[src/rtl/mdc_fft_ctrl.sv]
// Sequencing controller for a radix-2 multi-path delay commutator FFT pipeline.
// Defining MDC_FFT_CTRL_OUTREG_EN adds one extra register stage on every output.
module mdc_fft_ctrl #(
    parameter int LOG2N = 5
) (
    input  logic                       clk,
    input  logic                       rst_n,
    input  logic                       clr,
    input  logic                       in_valid,
    output logic [LOG2N-1:0]           stage_en,
    output logic [LOG2N-1:0]           com_sel,
    output logic [LOG2N*(LOG2N-1)-1:0] tw_addr,
    output logic                       out_valid,
    output logic                       frame_done
);

    localparam int          N    = 1 << LOG2N;
    localparam int          W    = LOG2N - 1;
    localparam int          TW   = LOG2N * W;
    localparam int unsigned NU   = N;
    localparam logic [LOG2N-1:0] LAST = LOG2N'(N - 1);

    // Start offset of stage s: N - 2*D_s, with D_s = 2^(LOG2N-1-s).
    function automatic int unsigned stage_off(input int unsigned s);
        return NU - (32'd1 << (LOG2N - s));
    endfunction

    logic [LOG2N-1:0] a_cnt, a_nxt;
    logic [LOG2N-1:0] f_cnt, f_nxt;
    logic [LOG2N-1:0] en_r, en_nxt;
    logic [LOG2N-1:0] com_r, com_nxt;
    logic [TW-1:0]    tw_r, tw_nxt;
    logic             ov_r, ov_nxt;
    logic             fd_r, fd_nxt;

    // Every O_s is a multiple of 2*D_s and 2*D_s divides N, so the stage phase
    // (a - O_s) mod 2*D_s reduces to the low LOG2N-s bits of the frame position.
    always_comb begin
        a_nxt   = a_cnt;
        f_nxt   = f_cnt;
        en_nxt  = en_r;
        com_nxt = com_r;
        tw_nxt  = tw_r;
        ov_nxt  = 1'b0;
        fd_nxt  = 1'b0;
        if (in_valid) begin
            a_nxt  = (a_cnt == LAST) ? a_cnt : a_cnt + 1'b1;
            f_nxt  = f_cnt + 1'b1;
            ov_nxt = (a_cnt == LAST);
            fd_nxt = (f_cnt == LAST);
            for (int unsigned s = 0; s < LOG2N; s++) begin
                en_nxt[s]        = en_r[s] | (32'(a_cnt) >= stage_off(s));
                com_nxt[s]       = en_nxt[s] & f_cnt[W - s];
                tw_nxt[s*W +: W] = en_nxt[s] ? W'(f_cnt[W-1:0] << s) : '0;
            end
        end
    end

    always_ff @(posedge clk or negedge rst_n) begin
        if (!rst_n) begin
            a_cnt <= '0;
            f_cnt <= '0;
            en_r  <= '0;
            com_r <= '0;
            tw_r  <= '0;
            ov_r  <= 1'b0;
            fd_r  <= 1'b0;
        end else if (clr) begin
            a_cnt <= '0;
            f_cnt <= '0;
            en_r  <= '0;
            com_r <= '0;
            tw_r  <= '0;
            ov_r  <= 1'b0;
            fd_r  <= 1'b0;
        end else begin
            a_cnt <= a_nxt;
            f_cnt <= f_nxt;
            en_r  <= en_nxt;
            com_r <= com_nxt;
            tw_r  <= tw_nxt;
            ov_r  <= ov_nxt;
            fd_r  <= fd_nxt;
        end
    end

`ifdef MDC_FFT_CTRL_OUTREG_EN
    always_ff @(posedge clk or negedge rst_n) begin
        if (!rst_n) begin
            stage_en   <= '0;
            com_sel    <= '0;
            tw_addr    <= '0;
            out_valid  <= 1'b0;
            frame_done <= 1'b0;
        end else if (clr) begin
            stage_en   <= '0;
            com_sel    <= '0;
            tw_addr    <= '0;
            out_valid  <= 1'b0;
            frame_done <= 1'b0;
        end else begin
            stage_en   <= en_r;
            com_sel    <= com_r;
            tw_addr    <= tw_r;
            out_valid  <= ov_r;
            frame_done <= fd_r;
        end
    end
`else
    assign stage_en   = en_r;
    assign com_sel    = com_r;
    assign tw_addr    = tw_r;
    assign out_valid  = ov_r;
    assign frame_done = fd_r;
`endif

endmodule

[config.mk]
export PLATFORM = asap7
export DESIGN_NAME = mdc_fft_ctrl
export DESIGN_NICKNAME = d
export VERILOG_FILES = /design/src/rtl/mdc_fft_ctrl.sv
export SDC_FILE = /design/constraint.sdc
export NUM_CORES = 1
export LEC_CHECK = 0
export BUFFER_PORTS_ARGS = -buffer_cell BUFx2_ASAP7_75t_R
export CORE_MARGIN = 1
export CORE_UTILIZATION = 50
export CORNER = WC
export DETAILED_ROUTE_END_ITERATION = 6
export PLACE_DENSITY = 0.74
export SKIP_LAST_GASP = 1
export SLEW_MARGIN = 20
export SYNTH_ARGS = -nofsm -noshare
export SYNTH_HDL_FRONTEND = slang
export SYNTH_SLANG_ARGS = --single-unit
[constraint.sdc]
# times in ps, capacitances in fF
create_clock -name clk -period 960 [get_ports clk]
set_clock_uncertainty 10 [all_clocks]
set_input_delay 144 -clock clk [delete_from_list [all_inputs] [get_ports clk]]
set_output_delay 144 -clock clk [all_outputs]
set_load 5 [all_outputs]
[asap7_excerpts/config.mk]
# From asap7/config.mk (excerpt)
# A value set with ?= is a default, which the design's own settings replace.
export DONT_USE_CELLS          = *x1p*_ASAP7* *xp*_ASAP7*
export DONT_USE_CELLS          += SDF* ICG*
export PLACE_DENSITY ?= 0.60
export MIN_ROUTING_LAYER       ?= M2
export MIN_CLK_ROUTING_LAYER   ?= M4
export MAX_ROUTING_LAYER       ?= M7
[asap7_excerpts/tech.lef]
# From asap7/lef/asap7_tech_1x_201209.lef (excerpt)
LAYER M1
  TYPE ROUTING ;
  DIRECTION VERTICAL ;
  PITCH 0.036 ;
  WIDTH 0.018 ;
END M1
LAYER M2
  TYPE ROUTING ;
  DIRECTION HORIZONTAL ;
  WIDTH 0.018 ;
  PITCH 0.045 0.036 ;
END M2
LAYER M3
  TYPE ROUTING ;
  DIRECTION VERTICAL ;
  PITCH 0.036 ;
  WIDTH 0.018 ;
END M3
LAYER M4
  TYPE ROUTING ;
  DIRECTION HORIZONTAL ;
  PITCH 0.048 ;
  WIDTH 0.024 ;
END M4
LAYER M5
  TYPE ROUTING ;
  DIRECTION VERTICAL ;
  PITCH 0.048 ;
  WIDTH 0.024 ;
END M5
LAYER M6
  TYPE ROUTING ;
  DIRECTION HORIZONTAL ;
  PITCH 0.064 ;
  WIDTH 0.032 ;
END M6
LAYER M7
  TYPE ROUTING ;
  DIRECTION VERTICAL ;
  PITCH 0.064 ;
  WIDTH 0.032 ;
  TYPE ROUTING ;
  DIRECTION VERTICAL ;
END M7
# From asap7/lef/asap7sc7p5t_28_R_1x_220121a.lef (excerpt)
SITE asap7sc7p5t
  CLASS CORE ;
  SIZE 0.054 BY 0.270 ;
END asap7sc7p5t
[asap7_excerpts/setRC.tcl]
# From asap7/setRC.tcl (excerpt)
# kohm/um and fF/um, for estimates until the routed wires are extracted.
set_layer_rc -layer M2 -resistance 4.62311E-02 -capacitance 1.84542E-01
set_layer_rc -layer M3 -resistance 3.63251E-02 -capacitance 1.53955E-01
set_layer_rc -layer M4 -resistance 2.03083E-02 -capacitance 1.89434E-01
set_layer_rc -layer M5 -resistance 1.93005E-02 -capacitance 1.71593E-01
set_layer_rc -layer M6 -resistance 1.18619E-02 -capacitance 1.76146E-01
set_layer_rc -layer M7 -resistance 1.25311E-02 -capacitance 1.47030E-01
set_wire_rc -signal -resistance 3.23151E-02 -capacitance 1.73323E-01
set_wire_rc -clock -resistance 5.13971E-02 -capacitance 1.44549E-01
[asap7_excerpts/cells.lib]
/* Excerpt of the cell library that the flow read, with its values unchanged. Cells: for some kinds
   of gate, the type with the most instances after synthesis. It also covers part of the worst setup
   path after layout. Some of that path's arcs have their delay table, in full. Of an arc's
   conditions, only those that set its delay on the path are kept. Further tables are examples, with
   their first few index points only. Units and nominal conditions, the same in each file, are given
   once. Other cells, attributes and tables are omitted. */
/* asap7/lib/NLDM/asap7sc7p5t_INVBUF_RVT_SS_nldm_220122.lib.gz */
library (asap7sc7p5t_INVBUF_RVT_SS_nldm_211120) {
  delay_model : table_lookup;
  capacitive_load_unit (1,ff);
  leakage_power_unit : "1pW";
  time_unit : "1ps";
  voltage_unit : "1V";
  input_threshold_pct_fall : 50;
  input_threshold_pct_rise : 50;
  nom_temperature : 100;
  nom_voltage : 0.63;
  output_threshold_pct_fall : 50;
  output_threshold_pct_rise : 50;
  slew_lower_threshold_pct_fall : 10;
  slew_lower_threshold_pct_rise : 10;
  slew_upper_threshold_pct_fall : 90;
  slew_upper_threshold_pct_rise : 90;
  operating_conditions (PVT_0P63V_100C) {
    process : 1;
    temperature : 100;
    voltage : 0.63;
  }
  lu_table_template (delay_template_7x7_x1) {
    variable_1 : input_net_transition;
    variable_2 : total_output_net_capacitance;
  }
  power_lut_template (power_template_7x7_x1) {
    variable_1 : input_transition_time;
    variable_2 : total_output_net_capacitance;
  }
  cell (BUFx2_ASAP7_75t_R) {
    area : 0.0729;
    leakage_power () {
      value : 1885.9;
    }
    pin (Y) {
      direction : output;
      function : "A";
      max_capacitance : 92.16;
      timing () {
        related_pin : "A";
        timing_sense : positive_unate;
        timing_type : combinational;
        cell_rise (delay_template_7x7_x1) {
          index_1 ("5, 10, 20, 40, 80, 160, 320");
          index_2 ("1.44, 2.88, 5.76, 11.52, 23.04, 46.08, 92.16");
          values ( \
            "24.4071, 29.7048, 39.3654, 58.0474, 95.0163, 168.819, 316.285", \
            "26.3042, 31.6256, 41.1868, 59.9505, 96.839, 170.67, 318.201", \
            "29.897, 35.1704, 44.8399, 63.53, 100.531, 174.337, 321.807", \
            "36.702, 41.9959, 51.6744, 70.2806, 107.291, 181.112, 328.579", \
            "46.8935, 52.3365, 62.1418, 80.8792, 117.768, 191.583, 339.081", \
            "60.9308, 66.7068, 76.5867, 95.437, 132.318, 205.994, 353.48", \
            "79.8397, 86.3696, 96.8407, 115.442, 152.355, 226.391, 373.977" \
          );
        }
      }
      internal_power () {
        related_pin : "A";
        rise_power (power_template_7x7_x1) {
          index_1 ("5, 10");
          index_2 ("1.44, 2.88");
          values ( \
            "0.136934, 0.143171", \
            "0.135041, 0.141069" \
          );
        }
      }
    }
    pin (A) {
      direction : input;
      capacitance : 0.5065;
      rise_capacitance : 0.5065;
      fall_capacitance : 0.506375;
    }
  }
  cell (INVx1_ASAP7_75t_R) {
    area : 0.04374;
    leakage_power () {
      value : 707.158;
    }
    pin (Y) {
      direction : output;
      function : "!A";
      max_capacitance : 46.08;
      timing () {
        related_pin : "A";
        timing_sense : negative_unate;
        timing_type : combinational;
        cell_fall (delay_template_7x7_x1) {
          index_1 ("5, 10, 20, 40, 80, 160, 320");
          index_2 ("0.72, 1.44, 2.88, 5.76, 11.52, 23.04, 46.08");
          values ( \
            "8.10077, 11.6397, 18.61, 32.5206, 60.4052, 116.053, 227.272", \
            "10.0385, 13.475, 20.5114, 34.4091, 62.2385, 117.783, 229.035", \
            "13.3213, 17.2632, 24.2587, 38.2193, 66.037, 121.527, 232.688", \
            "17.9629, 23.5335, 31.9242, 45.8725, 73.6283, 129.002, 240.03", \
            "24.2246, 32.2549, 44.0278, 61.344, 89.3587, 144.255, 254.776", \
            "32.7812, 43.8698, 60.0924, 84.6722, 119.795, 176.055, 286.655", \
            "43.8774, 59.4999, 82.2933, 116.631, 166.354, 236.966, 349.355" \
          );
        }
      }
    }
    pin (A) {
      direction : input;
      capacitance : 0.578766;
      rise_capacitance : 0.578766;
      fall_capacitance : 0.578112;
    }
  }
}
/* asap7/lib/NLDM/asap7sc7p5t_OA_RVT_SS_nldm_211120.lib.gz */
library (asap7sc7p5t_OA_RVT_SS_nldm_211120) {
  lu_table_template (delay_template_7x7_x1) {
    variable_1 : input_net_transition;
    variable_2 : total_output_net_capacitance;
  }
  cell (OAI22x1_ASAP7_75t_R) {
    area : 0.1458;
    pin (Y) {
      direction : output;
      function : "(!A1 * !A2) + (!B1 * !B2)";
      max_capacitance : 46.08;
      timing () {
        related_pin : "B2";
        timing_sense : negative_unate;
        timing_type : combinational;
        when : "(A1 * A2 * !B1)";
        cell_rise (delay_template_7x7_x1) {
          index_1 ("5, 10, 20, 40, 80, 160, 320");
          index_2 ("0.72, 1.44, 2.88, 5.76, 11.52, 23.04, 46.08");
          values ( \
            "17.6772, 22.3749, 31.5162, 49.8177, 86.336, 159.267, 305.025", \
            "18.9897, 23.6786, 32.9529, 51.2652, 87.7583, 160.708, 306.467", \
            "21.9911, 26.6105, 35.9896, 54.3224, 90.6809, 163.766, 309.42", \
            "27.8868, 33.1101, 42.398, 60.7225, 97.0654, 169.92, 315.593", \
            "35.8354, 42.7211, 54.273, 73.6625, 110.118, 182.87, 327.724", \
            "46.125, 55.226, 70.5963, 96.1358, 136.715, 209.265, 354.239", \
            "60.4224, 72.1848, 92.2308, 125.768, 178.752, 261.712, 406.584" \
          );
        }
      }
    }
    pin (A1) {
      direction : input;
      capacitance : 0.986373;
      rise_capacitance : 0.978498;
      fall_capacitance : 0.986373;
    }
    pin (A2) {
      direction : input;
      capacitance : 1.12479;
      rise_capacitance : 1.12479;
      fall_capacitance : 1.12278;
    }
    pin (B1) {
      direction : input;
      capacitance : 0.900174;
      rise_capacitance : 0.900174;
      fall_capacitance : 0.897666;
    }
    pin (B2) {
      direction : input;
      capacitance : 1.03847;
      rise_capacitance : 1.03847;
      fall_capacitance : 1.02743;
    }
  }
}
/* asap7/lib/NLDM/asap7sc7p5t_SEQ_RVT_SS_nldm_220123.lib */
library (asap7sc7p5t_SEQ_RVT_SS_nldm_220123) {
  power_lut_template (passive_power_template_7x1) {
    variable_1 : input_transition_time;
  }
  cell (DFFASRHQNx1_ASAP7_75t_R) {
    area : 0.37908;
    leakage_power () {
      value : 4004.39;
    }
    pin (QN) {
      direction : output;
      function : "IQN";
      max_capacitance : 46.08;
    }
    pin (CLK) {
      direction : input;
      capacitance : 0.433982;
      rise_capacitance : 0.433982;
      fall_capacitance : 0.433396;
      internal_power () {
        when : "(!D * !RESETN * !SETN * !QN)";
        rise_power (passive_power_template_7x1) {
          index_1 ("5, 10");
          values ( \
            "0.212268, 0.210696" \
          );
        }
      }
    }
    pin (D) {
      direction : input;
      capacitance : 0.527811;
      rise_capacitance : 0.527811;
      fall_capacitance : 0.521693;
    }
    pin (RESETN) {
      direction : input;
      capacitance : 0.704025;
      rise_capacitance : 0.704025;
      fall_capacitance : 0.701066;
    }
    pin (SETN) {
      direction : input;
      capacitance : 1.02641;
      rise_capacitance : 1.02641;
      fall_capacitance : 1.0259;
    }
    ff (IQN,IQNN) {
      clear : "!SETN";
      clocked_on : "CLK";
      next_state : "!D";
      preset : "!RESETN";
    }
  }
}
/* asap7/lib/NLDM/asap7sc7p5t_SIMPLE_RVT_SS_nldm_211120.lib.gz */
library (asap7sc7p5t_SIMPLE_RVT_SS_nldm_211120) {
  cell (OR3x1_ASAP7_75t_R) {
    area : 0.08748;
    leakage_power () {
      value : 1201.74;
    }
    pin (Y) {
      direction : output;
      function : "(A) + (B) + (C)";
      max_capacitance : 46.08;
    }
    pin (A) {
      direction : input;
      capacitance : 0.549179;
      rise_capacitance : 0.549179;
      fall_capacitance : 0.548439;
    }
    pin (B) {
      direction : input;
      capacitance : 0.510903;
      rise_capacitance : 0.504309;
      fall_capacitance : 0.510903;
    }
    pin (C) {
      direction : input;
      capacitance : 0.511424;
      rise_capacitance : 0.50249;
      fall_capacitance : 0.511424;
    }
  }
}
# [Use of the excerpt's cells after synthesis]
[synth_cells_by_type] cell="DFFASRHQNx1" n=32 area_um2=12.131
[synth_cells_by_type] cell="INVx1" n=29 area_um2=1.268
[synth_cells_by_type] cell="BUFx2" n=25 area_um2=1.822
[synth_cells_by_type] cell="OR3x1" n=14 area_um2=1.225
[synth_cells_by_type] cell="OAI22x1" n=3 area_um2=0.437
[synth_cells_by_type] cell="other types (25)" n=75 area_um2=7.917
[synth_cells_by_type] cell="total" n=178 area_um2=24.801

# [Cell delays on the worst setup path of the routed design]
# Extracted parasitics: loads include the wires, and delays are computed at the effective capacitance, not at the whole load.
[layout_path_start] kind="in2reg" input_arrival_ps=144.0
[layout_path_arcs] cell="BUFx2" arc="A to Y" edges="rise to rise" input_wire_delay_ps=0.0 in_slew_ps=0.1 output_load_fF=20.88 cell_delay_ps=84.6 t_out_ps=228.6
[layout_path_arcs] cell="INVx1" arc="A to Y" edges="rise to fall" input_wire_delay_ps=3.5 in_slew_ps=162.5 output_load_fF=14.41 cell_delay_ps=133.0 t_out_ps=365.1
[layout_path_arcs] cell="OR3x1" arc="C to Y" edges="fall to fall" input_wire_delay_ps=0.8 in_slew_ps=175.7 output_load_fF=4.61 cell_delay_ps=90.5 t_out_ps=456.4
[layout_path_arcs] cell="OAI22x1" arc="B2 to Y" edges="fall to rise" input_wire_delay_ps=0.4 in_slew_ps=62.4 output_load_fF=0.81 cell_delay_ps=33.1 t_out_ps=489.8
[layout_capture] arrival_time_ps=489.9 required_ps=987.5 path_slack_ps=497.6

==> results.cfg <==
[place]
hpwlAfterDp_um = 282
place.gp.congestion = 0.489
detailed_place.area_um2 = 27.6
dp_worst_setup_slack_ps = 417
port-buffer-count = 25

[worst_setup_path]
r2r-start = a_cnt[4]$_DFFE_PN0P_
worst_setup_path_start_kind = input pin
maximum_cell_stage_delay_along_the_critical_path_ps = 133
crit_slowest_cell = INVx1_ASAP7_75t_R
worst-endpoint-arrival_ps = 490
cp_cell_sequence = BUFx2 -> INVx1 -> OR3x1 -> OAI22x1
critPathKind = in -> reg
worst-path-max-fanout = 29
cp.required_ps = 988
critPathLaunch = in_valid
end_kind = register

[sta]
final_period_minus_worst_setup_slack_ps = 462
final_hold_violations = 0
setup_repair_after_global_routing_missed_its_margin = false
worst-slew-pin-transition_ps = 226
totalNegativeSetupSlack_ps = 0
maxSlewViolCount = 0
setup_viol_count_final = 0
fmax_ghz = 2.16
timing.final.crit_share_pct = 48.2
timing.max_slew.rel_slack_pct = 29.2
setup_slack_ps = 498

[clocking]
cts_tree = done
postCtsResizedCells = 0
numCtsBuffers = 5
cts_max_level = 2
cts_setup_buffers = 0
clkTransAtPathRegs_ps = 43
cts-root-to-sink-buffers = 2
clkLatencyLatePin_ps = 74
cts_root_buf = BUFx2_ASAP7_75t_R
postCtsHoldBufs = 0
clock-sinks = 32

[layout]
n_antenna_cell = 0
layout-drive-gt1-share_pct = 26.6
area_of_all_sequential_standard_cells_um2 = 12.1
finalCoreUtilization_pct = 60.1
filler_instances = 277
synthToLayoutAreaGrowth_pct = 13.9
layout.cell_area.non_filler_um2 = 28.3
multiInputGateArea_um2 = 9.05
layout.nets = 225

[synthesis]
yosys_most_used_dff = DFFASRHQNx1_ASAP7_75t_R
total_of_flip_flops_plus_latches_after_synthesis = 32
yosysSeqAreaShare_pct = 48.9
ys_async_sr_fraction_pct = 100
post_synth_most_frequent_cells = DFFASRHQNx1_ASAP7_75t_R, INVx1_ASAP7_75t_R, BUFx2_ASAP7_75t_R
synth.largest_area_cell = DFFASRHQNx1_ASAP7_75t_R
netlist-cell-type-count = 30
synthesis.area_per_instance_um2 = 0.139
yosys.area.top_type_share_pct = 48.9
synth_most_common_cell = DFFASRHQNx1_ASAP7_75t_R
total_standard_cell_area_after_synthesis_um2 = 24.8
synth.top_cells.by_area = DFFASRHQNx1_ASAP7_75t_R, BUFx2_ASAP7_75t_R, INVx1_ASAP7_75t_R
ys.warnings.count = 1
synthCells = 178

[detailed_routing]
vias = 1526
detailedRoute.firstPassIterationCount = 2
drt_first_iter_violations = 17
routed_wire_length_per_instance_um = 1.43
drc = 0
vias_per_instance = 5.61
ant_nets = 0
drt_wl_total_um = 390

[floorplan]
initial_cell_density_of_the_core_pct = 52.7
die_y_um = 9.04
die_area_um2 = 81.8
ios = 36
coreArea_um2 = 47.0
die_w_um = 9.04
rows = 25

[global_route]
grt_remaining_overflow = 0
grt.total_usage_pct = 6.33
grt_max_degree = 33
first_global_vias = 1423
grt_first_pass_wirelength_um = 642

[power]
leakagePower_uw = 0.266
ir_worst_vdd_uv = 431
power.density_mw_per_mm2 = 1600

[worst_hold_path]
hold_class = reg -> reg
min_from = tw_addr[0]$_DFFE_PN0P_

[status]
outcome = finished, final reports clean

[job]
maxCapViolCount = 0
-- worst max-delay path, delay by kind of cell --
| family | cells | cell delay, ps |
|---|---|---|
| buf+inv | 2 | 218 |
| compound gates | 1 | 33 |
| simple gates | 1 | 91 |
-- flip-flops by register name, indices dropped and copies added, names as in the netlist --
name and flops:
tw_addr 10, a_cnt 5, com_sel 5, f_cnt 5
stage_en 5, frame_done 1, out_valid 1
-- stage by stage --
stage	power (uW)	instances	hold WS [ps]
after floorplan	27.4	218	70.0
after global placement	27.7	264	73.8
after detailed placement	27.7	264	73.9
after CTS	45.6	272	72.7
after global routing	47.0	272	76.4
final	45.2	272	72.3
-- power by group --
part	total (uW)	internal [uW]	switching, uW	leakage [uW]
clock network	18.1	8.44	9.66	0.00990
logic	7.31	1.79	5.33	0.196
registers	19.8	18.7	0.990	0.0601
-- path summary, 6_finish.rpt --
| kind | endpoint | slack (ps) | cells after the start |
|---|---|---|---|
| max reg2reg | com_sel[4]$_DFFE_PN0P_ | 620 | 3 |
| max in group asynchronous | tw_addr[7]$_DFFE_PN0P_ | 794 | 1 |
| min reg2reg | tw_addr[0]$_DFFE_PN0P_ | 72 | 1 |
| min in group asynchronous | tw_addr[3]$_DFFE_PN0P_ | 89 | 1 |
| min | tw_addr[0]$_DFFE_PN0P_ | 72 | 1 |
| max | tw_addr[5]$_DFFE_PN0P_ | 498 | 4 |
-- per-layer routing --
| metal | share of wire [%] | wire, um | global-route usage (%) |
|---|---|---|---|
| M2 | 38 | 148 | 14.1 |
| M3 | 47 | 185 | 11.9 |
| M4 | 11 | 41 | 2.97 |
| M5 | 3.8 | 15 | 2.18 |
| M6 | 0 | 0 | 0 |
| M7 | 0 | 0 | 0 |
-- cell usage in the layout, fill, tap and decap left out --
cell | Yosys | layout
AND4x1_ASAP7_75t_R | 2 | 2
TIELOx1_ASAP7_75t_R | 1 | 10
OAI21x1_ASAP7_75t_R | 4 | 4
INVx1_ASAP7_75t_R | 29 | 29
OA21x2_ASAP7_75t_R | 5 | 5
OR3x1_ASAP7_75t_R | 14 | 14
OR4x1_ASAP7_75t_R | 2 | 2
AOI21x1_ASAP7_75t_R | 9 | 9
OR2x2_ASAP7_75t_R | 7 | 7
NAND2x1_ASAP7_75t_R | 6 | 6
AOI211x1_ASAP7_75t_R | 2 | 2
NOR2x1_ASAP7_75t_R | 6 | 6
AND2x2_ASAP7_75t_R | 4 | 4
OR4x2_ASAP7_75t_R | 1 | 1
OR5x1_ASAP7_75t_R | 1 | 1
AND3x1_ASAP7_75t_R | 3 | 3
TIEHIx1_ASAP7_75t_R | 1 | 32
OA211x2_ASAP7_75t_R | 6 | 6
AO21x1_ASAP7_75t_R | 5 | 5
BUFx8_ASAP7_75t_R | 0 | 1
DFFASRHQNx1_ASAP7_75t_R | 32 | 32
AND5x1_ASAP7_75t_R | 1 | 1
AO31x2_ASAP7_75t_R | 1 | 1
OAI22x1_ASAP7_75t_R | 3 | 3
BUFx2_ASAP7_75t_R | 25 | 32
XNOR2x2_ASAP7_75t_R | 1 | 1
OR5x2_ASAP7_75t_R | 1 | 1
NOR3x1_ASAP7_75t_R | 2 | 2
-- area by class of cell --
class,instances,share of cell area (%)
flip-flops and latches,32,42.9
multi-input cells,86,32.0
tie cells,42,6.50
repair buffers,25,6.45
well taps,50,5.16
inverters,29,4.49
clock buffers,8,2.43
-- cells by family after synthesis --
logic type / after synthesis / share of synthesized area (%)
DFF: 32 / 48.9
AOI/OAI and AO/OA: 35 / 16.9
other: 2 / 0.353
buffers and inverters: 58 / 14.2
and+or+nand+nor: 50 / 19.0
xor gates and xnor gates: 1 / 0.647
Note: power is estimated with default switching activity, not from simulation.
